## src/rtl/mcp3202_spi_responder.sv

```systemverilog
// SPI slave that emulates an MCP3202 12-bit 2-channel ADC, with digital buses standing in for the analog inputs.
// All SPI pins are resynchronized into clk, and every decision is taken on the synchronized edges.
module mcp3202_spi_responder #(
  parameter int SYNC_STAGES = 2
) (
  input  logic        clk,
  input  logic        rst,
  input  logic        spi_sck,
  input  logic        spi_cs_n,
  input  logic        spi_mosi,
  output logic        spi_miso,
  output logic        spi_miso_oe,
  input  logic [11:0] ch0_value,
  input  logic [11:0] ch1_value,
  output logic [2:0]  last_cmd,
  output logic        frame_done,
  output logic        frame_abort
);

  typedef enum logic [2:0] {
    S_IDLE, S_WAIT_START, S_CMD, S_NULL, S_MSB, S_LSB, S_TAIL
  } state_t;

  state_t                 state;
  logic [SYNC_STAGES-1:0] sck_sync;
  logic [SYNC_STAGES-1:0] cs_sync;
  logic [SYNC_STAGES-1:0] mosi_sync;
  logic                   sck_prev;
  logic                   cs_prev;
  logic                   sck_s;
  logic                   cs_s;
  logic                   mosi_s;
  logic                   sck_rise;
  logic                   sck_fall;
  logic                   cs_rise;
  logic                   armed;
  logic [1:0]             cmd_bits;
  logic [1:0]             cmd_cnt;
  logic [3:0]             idx;
  logic [11:0]            data;

  // Single-ended returns the channel; differential is a 13-bit subtract clamped to zero when negative.
  function automatic logic [11:0] convert(input logic sgl, input logic odd,
                                          input logic [11:0] c0, input logic [11:0] c1);
    logic [12:0] diff;
    diff = odd ? ({1'b0, c1} - {1'b0, c0}) : ({1'b0, c0} - {1'b0, c1});
    if (sgl)
      return odd ? c1 : c0;
    else
      return diff[12] ? 12'h000 : diff[11:0];
  endfunction

  assign sck_s    = sck_sync[SYNC_STAGES-1];
  assign cs_s     = cs_sync[SYNC_STAGES-1];
  assign mosi_s   = mosi_sync[SYNC_STAGES-1];
  assign sck_rise = sck_s & ~sck_prev;
  assign sck_fall = ~sck_s & sck_prev;
  assign cs_rise  = cs_s & ~cs_prev;

  // CS chain resets low so a select that is already low after reset is never mistaken for a fresh frame.
  always_ff @(posedge clk) begin
    if (rst) begin
      sck_sync  <= '0;
      cs_sync   <= '0;
      mosi_sync <= '0;
      sck_prev  <= 1'b0;
      cs_prev   <= 1'b0;
    end else begin
      sck_sync  <= {sck_sync[SYNC_STAGES-2:0], spi_sck};
      cs_sync   <= {cs_sync[SYNC_STAGES-2:0], spi_cs_n};
      mosi_sync <= {mosi_sync[SYNC_STAGES-2:0], spi_mosi};
      sck_prev  <= sck_s;
      cs_prev   <= cs_s;
    end
  end

  always_ff @(posedge clk) begin
    if (rst) begin
      state       <= S_IDLE;
      armed       <= 1'b0;
      spi_miso    <= 1'b0;
      spi_miso_oe <= 1'b0;
      last_cmd    <= 3'b000;
      frame_done  <= 1'b0;
      frame_abort <= 1'b0;
      cmd_bits    <= 2'b00;
      cmd_cnt     <= 2'd0;
      idx         <= 4'd0;
      data        <= 12'h000;
    end else begin
      frame_done  <= 1'b0;
      frame_abort <= 1'b0;
      if (cs_s) begin
        // Deselect wins over any SCK edge seen in the same clock.
        armed       <= 1'b1;
        state       <= S_IDLE;
        spi_miso    <= 1'b0;
        spi_miso_oe <= 1'b0;
        if (cs_rise) begin
          frame_done  <= (state == S_LSB) || (state == S_TAIL);
          frame_abort <= (state == S_CMD) || (state == S_NULL) || (state == S_MSB);
        end
      end else begin
        case (state)
          S_IDLE: begin
            if (armed) state <= S_WAIT_START;
          end
          S_WAIT_START: begin
            if (sck_rise && mosi_s) begin
              state   <= S_CMD;
              cmd_cnt <= 2'd0;
            end
          end
          S_CMD: begin
            if (sck_rise) begin
              cmd_bits <= {cmd_bits[0], mosi_s};
              cmd_cnt  <= cmd_cnt + 2'd1;
              if (cmd_cnt == 2'd2) begin
                data     <= convert(cmd_bits[1], cmd_bits[0], ch0_value, ch1_value);
                last_cmd <= {cmd_bits, mosi_s};
                state    <= S_NULL;
              end
            end
          end
          S_NULL: begin
            if (sck_fall) begin
              spi_miso_oe <= 1'b1;
              spi_miso    <= 1'b0;
              idx         <= 4'd11;
              state       <= S_MSB;
            end
          end
          S_MSB: begin
            if (sck_fall) begin
              spi_miso <= data[idx];
              if (idx == 4'd0) begin
                if (last_cmd[0]) begin
                  state <= S_TAIL;
                end else begin
                  state <= S_LSB;
                  idx   <= 4'd1;
                end
              end else begin
                idx <= idx - 4'd1;
              end
            end
          end
          S_LSB: begin
            if (sck_fall) begin
              spi_miso <= data[idx];
              if (idx == 4'd11) state <= S_TAIL;
              else              idx   <= idx + 4'd1;
            end
          end
          S_TAIL: begin
            if (sck_fall) spi_miso <= 1'b0;
          end
          default: state <= S_IDLE;
        endcase
      end
    end
  end

endmodule

```

## config.mk

```make
export PLATFORM = asap7
export DESIGN_NAME = mcp3202_spi_responder
export DESIGN_NICKNAME = d
export VERILOG_FILES = /design/src/rtl/mcp3202_spi_responder.sv
export SDC_FILE = /design/constraint.sdc
export NUM_CORES = 1
export LEC_CHECK = 0
export ABC_AREA = 1
export BUFFER_PORTS_ARGS = -buffer_cell BUFx2_ASAP7_75t_R
export CAP_MARGIN = 20
export CORE_MARGIN = 1
export CORE_UTILIZATION = 55
export CORNER = BC
export CTS_CLUSTER_DIAMETER = 8
export CTS_CLUSTER_SIZE = 40
export DETAILED_ROUTE_END_ITERATION = 7
export PLACE_DENSITY = 0.76
export SLEW_MARGIN = 20
export SYNTH_ARGS = -nofsm -noshare
export SYNTH_HDL_FRONTEND = slang
export SYNTH_SLANG_ARGS = --single-unit
```

## constraint.sdc

```tcl
# times in ps, capacitances in fF
create_clock -name clk -period 483 [get_ports clk]
set_input_delay 48.3 -clock clk [delete_from_list [all_inputs] [get_ports clk]]
set_output_delay 48.3 -clock clk [all_outputs]
set_load 3 [all_outputs]
```

==> results of run 1 <==
## critical path, cell delays in order (launching register included)
cell	delay, ps
DFFHQNx1	40
BUFx3	36
INVx2	43
AOI21x1	28
OAI21x1	14
AOI21x1	16
OAI21x1	10
AOI21x1	47
OAI21x1	20
AOI21x1	12
## per-stage QoR
stage	area (um2)	setup WS, ps	std cells
after global placement	58.3	202	598
after detailed placement	58.3	198	598
final	59.3	197	606
after CTS	59.3	194	606
after floorplan	55.1	276	506
after global routing	59.3	185	606
## cell type report
| type | count | area [um2] | share of cell area, % |
|---|---|---|---|
| clock buffer | 6 | 0.802 | 1.35 |
| clock inverter | 2 | 0.204 | 0.344 |
| inverter | 74 | 3.46 | 5.83 |
| multi-input combinational | 377 | 38.7 | 65.3 |
| sequential | 39 | 11.4 | 19.2 |
| tap | 72 | 2.10 | 3.54 |
| timing repair buffer | 36 | 2.64 | 4.45 |
## Yosys cell counts, types with 6 or more instances
cell type,count,area (um2)
XNOR2x2,12,1.92
DFFHQNx1,39,11.4
AND3x1,12,1.05
OA211x2,18,2.10
AOI21x1,34,3.97
OA21x2,13,1.33
NAND3x1,6,0.962
XOR2x2,6,0.962
AO21x1,40,3.50
AND2x2,17,1.49
NOR2x1,68,5.95
NAND2x1,87,7.61
OAI21x1,39,4.55
INVx1,65,2.84
BUFx2,10,0.729
## power by group
| part | internal [W] | switching [W] |
|---|---|---|
| sequential | 0.000137 | 0.0000152 |
| clock | 0.0000454 | 0.0000468 |
| combinational | 0.000105 | 0.000146 |
| total | 0.000287 | 0.000208 |
## routing by layer
metal / vias up / GRT usage [%] / wire length, um / share of wire, %
M1: 1686 / - / - / -
M2: 2173 / 18.5 / 359 / 38
M3: 162 / 17.6 / 489 / 52
M4: 24 / 1.41 / 69 / 7.3
M5: 0 / 2.33 / 30 / 3.2
M6: 0 / 0 / 0 / 0
M7: - / 0 / 0 / 0
## final timing paths
check                            end                     start  depth (start not counted)  slack, ps
max             data[9]$_SDFFE_PP0P_  cmd_bits[0]$_SDFFE_PP0P_                          9        197
max reg2reg     data[9]$_SDFFE_PP0P_  cmd_bits[0]$_SDFFE_PP0P_                          9        197
min          mosi_sync[0]$_SDFF_PP0_                  spi_mosi                          2         15
min reg2reg    cs_sync[1]$_SDFF_PP0_     cs_sync[0]$_SDFF_PP0_                          1         34
## sequential cells by signal, summed over array words and instances (netlist names), 2 cells and up
signal,flops
cmd_bits,2
cmd_cnt,2
cs_sync,2
data,12
idx,4
last_cmd,3
mosi_sync,2
sck_sync,2
state,3
## kinds of logic after synthesis
kind of cell | count (synthesis)
AO/OA/AOI/OAI | 149
AND/OR/NAND/NOR | 207
XOR/XNOR | 19
buffers and inverters | 90
adder cells (fa/ha/maj) | 2
flip-flops | 39
==> run metrics, run 1 <==
nets=562; I/O pin cnt=36; commonest non-fill, non-tap cell in the layout=NAND2x1; post-route clock period utilization=59.2%; Slew Limit Fails=0; Leakage=38.2 nW; Vias/cell=6.67; Compound-Gate Fraction of Synth Area=29.4%; Clock Path Buffers=2; vias in the first global route=3,962; worst setup path class=reg -> reg; Mean Syn Cell Area=0.109 um2; GP Congestion=0.532; fillcell total=572; Setup Viol. Count Final=0; Unique masters post-synth=34; cts bufs inserted=5; Power Dens Cells=8350 mW/mm2; clk slew on worst S/H paths=33 ps; Worst Path Required=513 ps; via count=4,045; post-DR wirelength/cell=1.56 um; Root Driver=BUFx2; final-report hold violation count=0; post-DP HPWL=795 um; synthesized area=55.1 um2; Seq/Total Area, Yosys=20.7%; CTS H-Tree Depth=2; die height=12.0 um; TNS Setup=0 ps; Rel. slew slack=39.4%; FF+latch count, synth=39; Peak VDD IR=4400 uV; hold-fix buffer count after cts=0; grt total ovfl=0; number of max-cap violations=0; status=finished clean; TritonCTS clock tree=done; count of buffers from port buffering=35; first-pass GRT wire length=1640 um; Worst-Skew Late Latency=42 ps; WP data arrival=316 ps; clk sinks=39; share of cells above drive strength 1=24.9%; Setup Fix Bufs, Post-CTS=0; Layout Area Growth over Synthesis=7.68%; Tot GR Track Use=8.26%; DRT Wirelength=948 um; fraction of the mapped netlist area in adder cells=0.477%; Mapped Nets=535; RSZ-0062 raised after global routing=false; asr flop ratio synth=0%; CORE AREA=96.6 um2; Hold WS=14.6 ps; final core utilization=61.4%; Initial DRC Count=53; ant diodes=0; largest net degree at the start of global routing=36; Die ar.=144 um2; Main synth FF type=DFFHQNx1; Min Clock Period, post-route=286 ps; synth warn=1; ANT nets after route=0; number of remaining DRC errors=0; Worst Setup Start Kind=flop; TritonRoute pass-1 iters=3; commonest non-fill, non-tap cells in the layout=NAND2x1 (87), NOR2x1 (68), INVx1 (65); maximum clock rate=3.50 GHz; combinational family with the most area after synthesis=simple AND/OR/NAND/NOR gates; clock skew=5.39 ps; Mapped Cells=506; Worst Path Max Fanout=35; worst-margin pin slew=194 ps; HP Class=in -> reg; Setup crit end kind=flop; Die W=12.0 um; Initial Utilization=57.0%; simple-gate area share of the yosys netlist=34.9%; post-synthesis xor/xnor area fraction=5.56%; Final Power=0.000495 W; PostCTS Resize Cnt=0; site row count=36
Note: power is estimated with default switching activity, not from simulation.
==> run 2: changes to the inputs <==
clock period = 270 ps   (was 483 ps; I/O delays follow)
==> run metrics, run 2 (synthesized netlist as in run 1, its figures left out) <==
commonest non-fill, non-tap cell in the layout=NAND2x1; Reg2Reg Depth=8; Layout Area Growth over Synthesis=7.89%; Peak VDD IR=6480 uV; Power Dens Cells=14,100 mW/mm2; CORE AREA=96.6 um2; vias in the first global route=3,864; I/O pin cnt=36; max FFs per register=12; post-DP HPWL=789 um; TritonCTS clock tree=done; post-DR wirelength/cell=1.55 um; Worst Setup Start Kind=flop; clk slew on worst S/H paths=30 ps; Worst Path Max Fanout=8; TritonRoute pass-1 iters=3; clock skew=4.46 ps; final-report hold violation count=0; Rel. slew slack=73.3%; Crit path max-delay family=simple AND/OR/NAND/NOR gates; CTS H-Tree Depth=2; number of remaining DRC errors=0; Slew Limit Fails=0; maximum clock rate=4.32 GHz; site row count=36; cts bufs inserted=5; worst setup path class=reg -> reg; Buf/Inv on CP=2; Die W=12.0 um; WP data arrival=260 ps; nets=567; DRT Wirelength=948 um; Worst Path Required=298 ps; pre-CTS setup slack=42.7 ps; post-route clock period utilization=85.8%; Leakage=38.3 nW; biggest regs=data (12), idx (4); Hold WS=6.35 ps; PostCTS Resize Cnt=0; Final Power=0.000839 W; largest net degree at the start of global routing=35; Setup Fix Bufs, Post-CTS=0; R2R Setup Slk=38 ps; ANT nets after route=0; number of max-cap violations=0; share of cells above drive strength 1=25.6%; ant diodes=0; slowest CP cell=DFFHQNx1; Initial Utilization=57.0%; die height=12.0 um; clk sinks=39; TNS Setup=0 ps; worst-margin pin slew=85.4 ps; RSZ-0062 raised after global routing=false; Die ar.=144 um2; Min Clock Period, post-route=232 ps; Root Driver=BUFx2; DP Area=58.5 um2; worst hold stages=3; Final Worst Setup Slack=38.4 ps; GP Congestion=0.536; Vias/cell=6.42; Biggest register=data; Initial DRC Count=38; count of buffers from port buffering=35; CP cell instances=INVx1 > NAND2x1 > AND2x2 > INVx1 > AND2x2 > AND3x1 > AO21x1 > AOI21x1; Worst-Skew Late Latency=41 ps; via count=3,925; Setup Viol. Count Final=0; Finished Cell Area=59.4 um2; commonest non-fill, non-tap cells in the layout=NAND2x1 (87), NOR2x1 (68), INVx1 (65); Clock Path Buffers=2; HP Class=in -> reg; first-pass GRT wire length=1630 um; grt total ovfl=0; hold-fix buffer count after cts=3; CP max stage delay=54 ps; status=finished clean; Worst path depth=8; Setup crit end kind=flop; Tot GR Track Use=8.23%
==> run 2: layout make-up <==
| class | count | area (um2) |
|---|---|---|
| sequential | 39 | 11.4 |
| fill | 562 | 37.2 |
| clock buffer | 6 | 0.481 |
| multi-input combinational | 377 | 38.7 |
| inverter | 74 | 3.46 |
| tap | 72 | 2.10 |
| clock inverter | 2 | 0.190 |
| timing repair buffer | 41 | 3.09 |
==> run 2: tightest hold or removal path: cells and delay by family <==
family | cells | cell delay [ps]
AND/OR/NAND/NOR | 1 | 12
buffers and inverters | 2 | 22
==> run 2: stage by stage <==
step                      cells  util [%]
after detailed placement    600      60.6
after CTS                   611      61.5
after global placement      600      60.6
after floorplan             506         -
after global routing        611      61.5
final                       611      61.5
==> run 2: report_power, final <==
group	switching [W]	internal [W]	total, W
Clock	0.0000802	0.0000398	0.000120
Combinational	0.000260	0.000188	0.000448
Sequential	0.0000257	0.000245	0.000271
Total	0.000366	0.000473	0.000839
==> run 2: final timing paths <==
kind                    startpoint                      end
max reg2reg  state[0]$_SDFFE_PP0P_      idx[3]$_SDFFE_PP0P_
max          state[0]$_SDFFE_PP0P_      idx[3]$_SDFFE_PP0P_
min reg2reg  cs_sync[0]$_SDFF_PP0_    cs_sync[1]$_SDFF_PP0_
min                       spi_mosi  mosi_sync[0]$_SDFF_PP0_
==> run 2: routing by layer <==
metal | share of wire (%) | GRT usage (%) | wire length, um | vias up
M1 | - | - | - | 1696
M2 | 38 | 18.2 | 361 | 2072
M3 | 53 | 17.8 | 498 | 133
M4 | 6.3 | 1.49 | 60 | 24
M5 | 2.8 | 2.22 | 27 | 0
M6 | 0 | 0 | 0 | 0
M7 | 0 | 0 | 0 | -
==> run 3: changes to the inputs <==
REMOVE_ABC_BUFFERS = 1   (was not set)
==> run metrics, run 3 (synthesized netlist as in run 1, its figures left out) <==
nets=568; Setup crit end kind=flop; Hold EP=cs_sync[0]$_SDFF_PP0_; R2R Setup Slk=41 ps; count of buffers from port buffering=35; Clock Path Buffers=2; Crit path max-delay family=simple AND/OR/NAND/NOR gates; clock share of power=15.0%; cts bufs inserted=5; Initial DRC Count=64; Worst Setup Start Kind=flop; Power Dens Cells=14,300 mW/mm2; first-pass GRT wire length=1650 um; Layout Area Growth over Synthesis=8.10%; Hold WS=7.71 ps; TritonRoute pass-1 iters=4; DRT Wirelength=938 um; max FFs per register=12; via count=3,939; CP cell instances=INVx1 > NAND2x1 > AND2x2 > INVx1 > AND2x2 > AND3x1 > AO21x1 > AOI21x1; Buf/Inv on CP=2; HP Class=in -> reg; TritonCTS clock tree=done; clock skew=4.13 ps; Rel. slew slack=74.0%; GP Congestion=0.532; R2R Path Start=state[0]$_SDFFE_PP0P_; clk slew on worst S/H paths=28 ps; WP data arrival=256 ps; number of max-cap violations=0; Setup Viol. Count Final=0; Initial Utilization=57.0%; M3 GRT Util=17.6%; CTS H-Tree Depth=2; Vias/cell=6.45; PostCTS Resize Cnt=0; Die W=12.0 um; Root Driver=BUFx2; Die ar.=144 um2; Worst Path Max Fanout=8; vias in the first global route=3,898; post-DR wirelength/cell=1.54 um; maximum clock rate=4.36 GHz; Peak VDD IR=6580 uV; commonest non-fill, non-tap cells in the layout=NAND2x1 (87), NOR2x1 (68), INVx1 (65); Worst Path Required=297 ps; Final Power=0.000850 W; sequential share of power=31.9%; Biggest register=data; M2 usage=18.6%; Net Sw Power=0.000363 W; post-DP HPWL=799 um; GR peak layer=M2; Reg2Reg Depth=8; largest net degree at the start of global routing=31; die height=12.0 um; switch share=42.7%; ant diodes=0; slowest CP cell=DFFHQNx1; clk sinks=39; CP max stage delay=53 ps; share of cells above drive strength 1=25.6%; worst setup path class=reg -> reg; status=finished clean; worst hold stages=3; site row count=36; Pint=0.000487 W; number of remaining DRC errors=0; final-report hold violation count=0; Setup Fix Bufs, Post-CTS=0; combinational share of power=53.1%; commonest non-fill, non-tap cell in the layout=NAND2x1; fillcell total=565; worst-margin pin slew=83.2 ps; Min Clock Period, post-route=229 ps; post-route clock period utilization=84.9%; ANT nets after route=0; Worst-Skew Late Latency=39 ps; Tot GR Track Use=8.23%; Slew Limit Fails=0; reg2reg end=idx[3]$_SDFFE_PP0P_; Leakage=38.5 nW; RSZ-0062 raised after global routing=false; grt total ovfl=0; I/O pin cnt=36; CORE AREA=96.6 um2; biggest regs=data (12), idx (4); hold path start=spi_cs_n; M4 GRT Util=1.49%
run 3: changes by cell type in the layout (fill, tap and decap cells not counted):
| cell | delta |
|---|---|
| BUFx4f | -1 |
| INVx3 | -1 |
| INVx6 | -1 |
| INVx5 | +1 |
| BUFx3 | +1 |
| BUFx12 | +1 |
run 3: cell type report:
| cell class | instances | area [um2] | area share (%) |
|---|---|---|---|
| Multi-Input combinational cell | 377 | 38.7 | 65.1 |
| Clock inverter | 1 | 0.102 | 0.171 |
| Tap cell | 72 | 2.10 | 3.53 |
| Timing Repair Buffer | 42 | 3.18 | 5.34 |
| Sequential cell | 39 | 11.4 | 19.1 |
| Inverter | 74 | 3.46 | 5.80 |
| Clock buffer | 6 | 0.598 | 1.00 |
run 3: worst reg2reg max path, stage by stage, from the launching register on:
cell	delay, ps
DFFHQNx1	53
INVx1	30
NAND2x1	25
AND2x2	18
INVx1	9
AND2x2	16
AND3x1	31
AO21x1	27
AOI21x1	9
run 3: worst max path at each step:
stage / from / endpoint / slack, ps / cells after the start
6_report: state[0]$_SDFFE_PP0P_ / idx[3]$_SDFFE_PP0P_ / 41 / 8
3_5_place_dp: idx[0]$_SDFFE_PP0P_ / idx[0]$_SDFFE_PP0P_ / 41 / 8
2_1_floorplan: cmd_bits[0]$_SDFFE_PP0P_ / data[10]$_SDFFE_PP0P_ / -54 / 8
5_1_grt: state[1]$_SDFFE_PP0P_ / idx[3]$_SDFFE_PP0P_ / 33 / 8
3_3_place_gp: idx[0]$_SDFFE_PP0P_ / idx[0]$_SDFFE_PP0P_ / 45 / 8
4_1_cts: state[0]$_SDFFE_PP0P_ / idx[3]$_SDFFE_PP0P_ / 42 / 8
run 3: power groups by stage:
stage / registers [W] / logic [W] / clock network, W
after floorplan: 0.000279 / 0.000393 / 0
after global placement: 0.000279 / 0.000443 / 0
after detailed placement: 0.000280 / 0.000448 / 0
after CTS: 0.000271 / 0.000450 / 0.000130
after global routing: 0.000273 / 0.000470 / 0.000134
final: 0.000271 / 0.000451 / 0.000128
run 3: through the flow:
| stage | instance area, um2 | std cells | util [%] | setup slack [ps] | TNS [ps] |
|---|---|---|---|---|---|
| floorplan | 53.6 | 490 | - | -53.7 | -609 |
| global placement | 58.6 | 601 | 60.7 | 45.1 | 0 |
| detailed placement | 58.6 | 601 | 60.7 | 41.4 | 0 |
| CTS | 59.5 | 611 | 61.6 | 42.3 | 0 |
| global route | 59.5 | 611 | 61.6 | 32.9 | 0 |
| finish | 59.5 | 611 | 61.6 | 40.7 | 0 |
run 3: per-layer routing:
| metal | up-vias | routed length (um) |
|---|---|---|
| M2 | 2059 | 365 |
| M1 | 1698 | - |
| M5 | 0 | 28 |
| M4 | 23 | 61 |
| M3 | 159 | 483 |
| M7 | - | 0 |
| M6 | 0 | 0 |
run 3: what timing repair did:
action	in CTS	in global routing
endpoints found under the hold margin	3	0
hold buffers	3	0
setup endpoints to repair	0	0
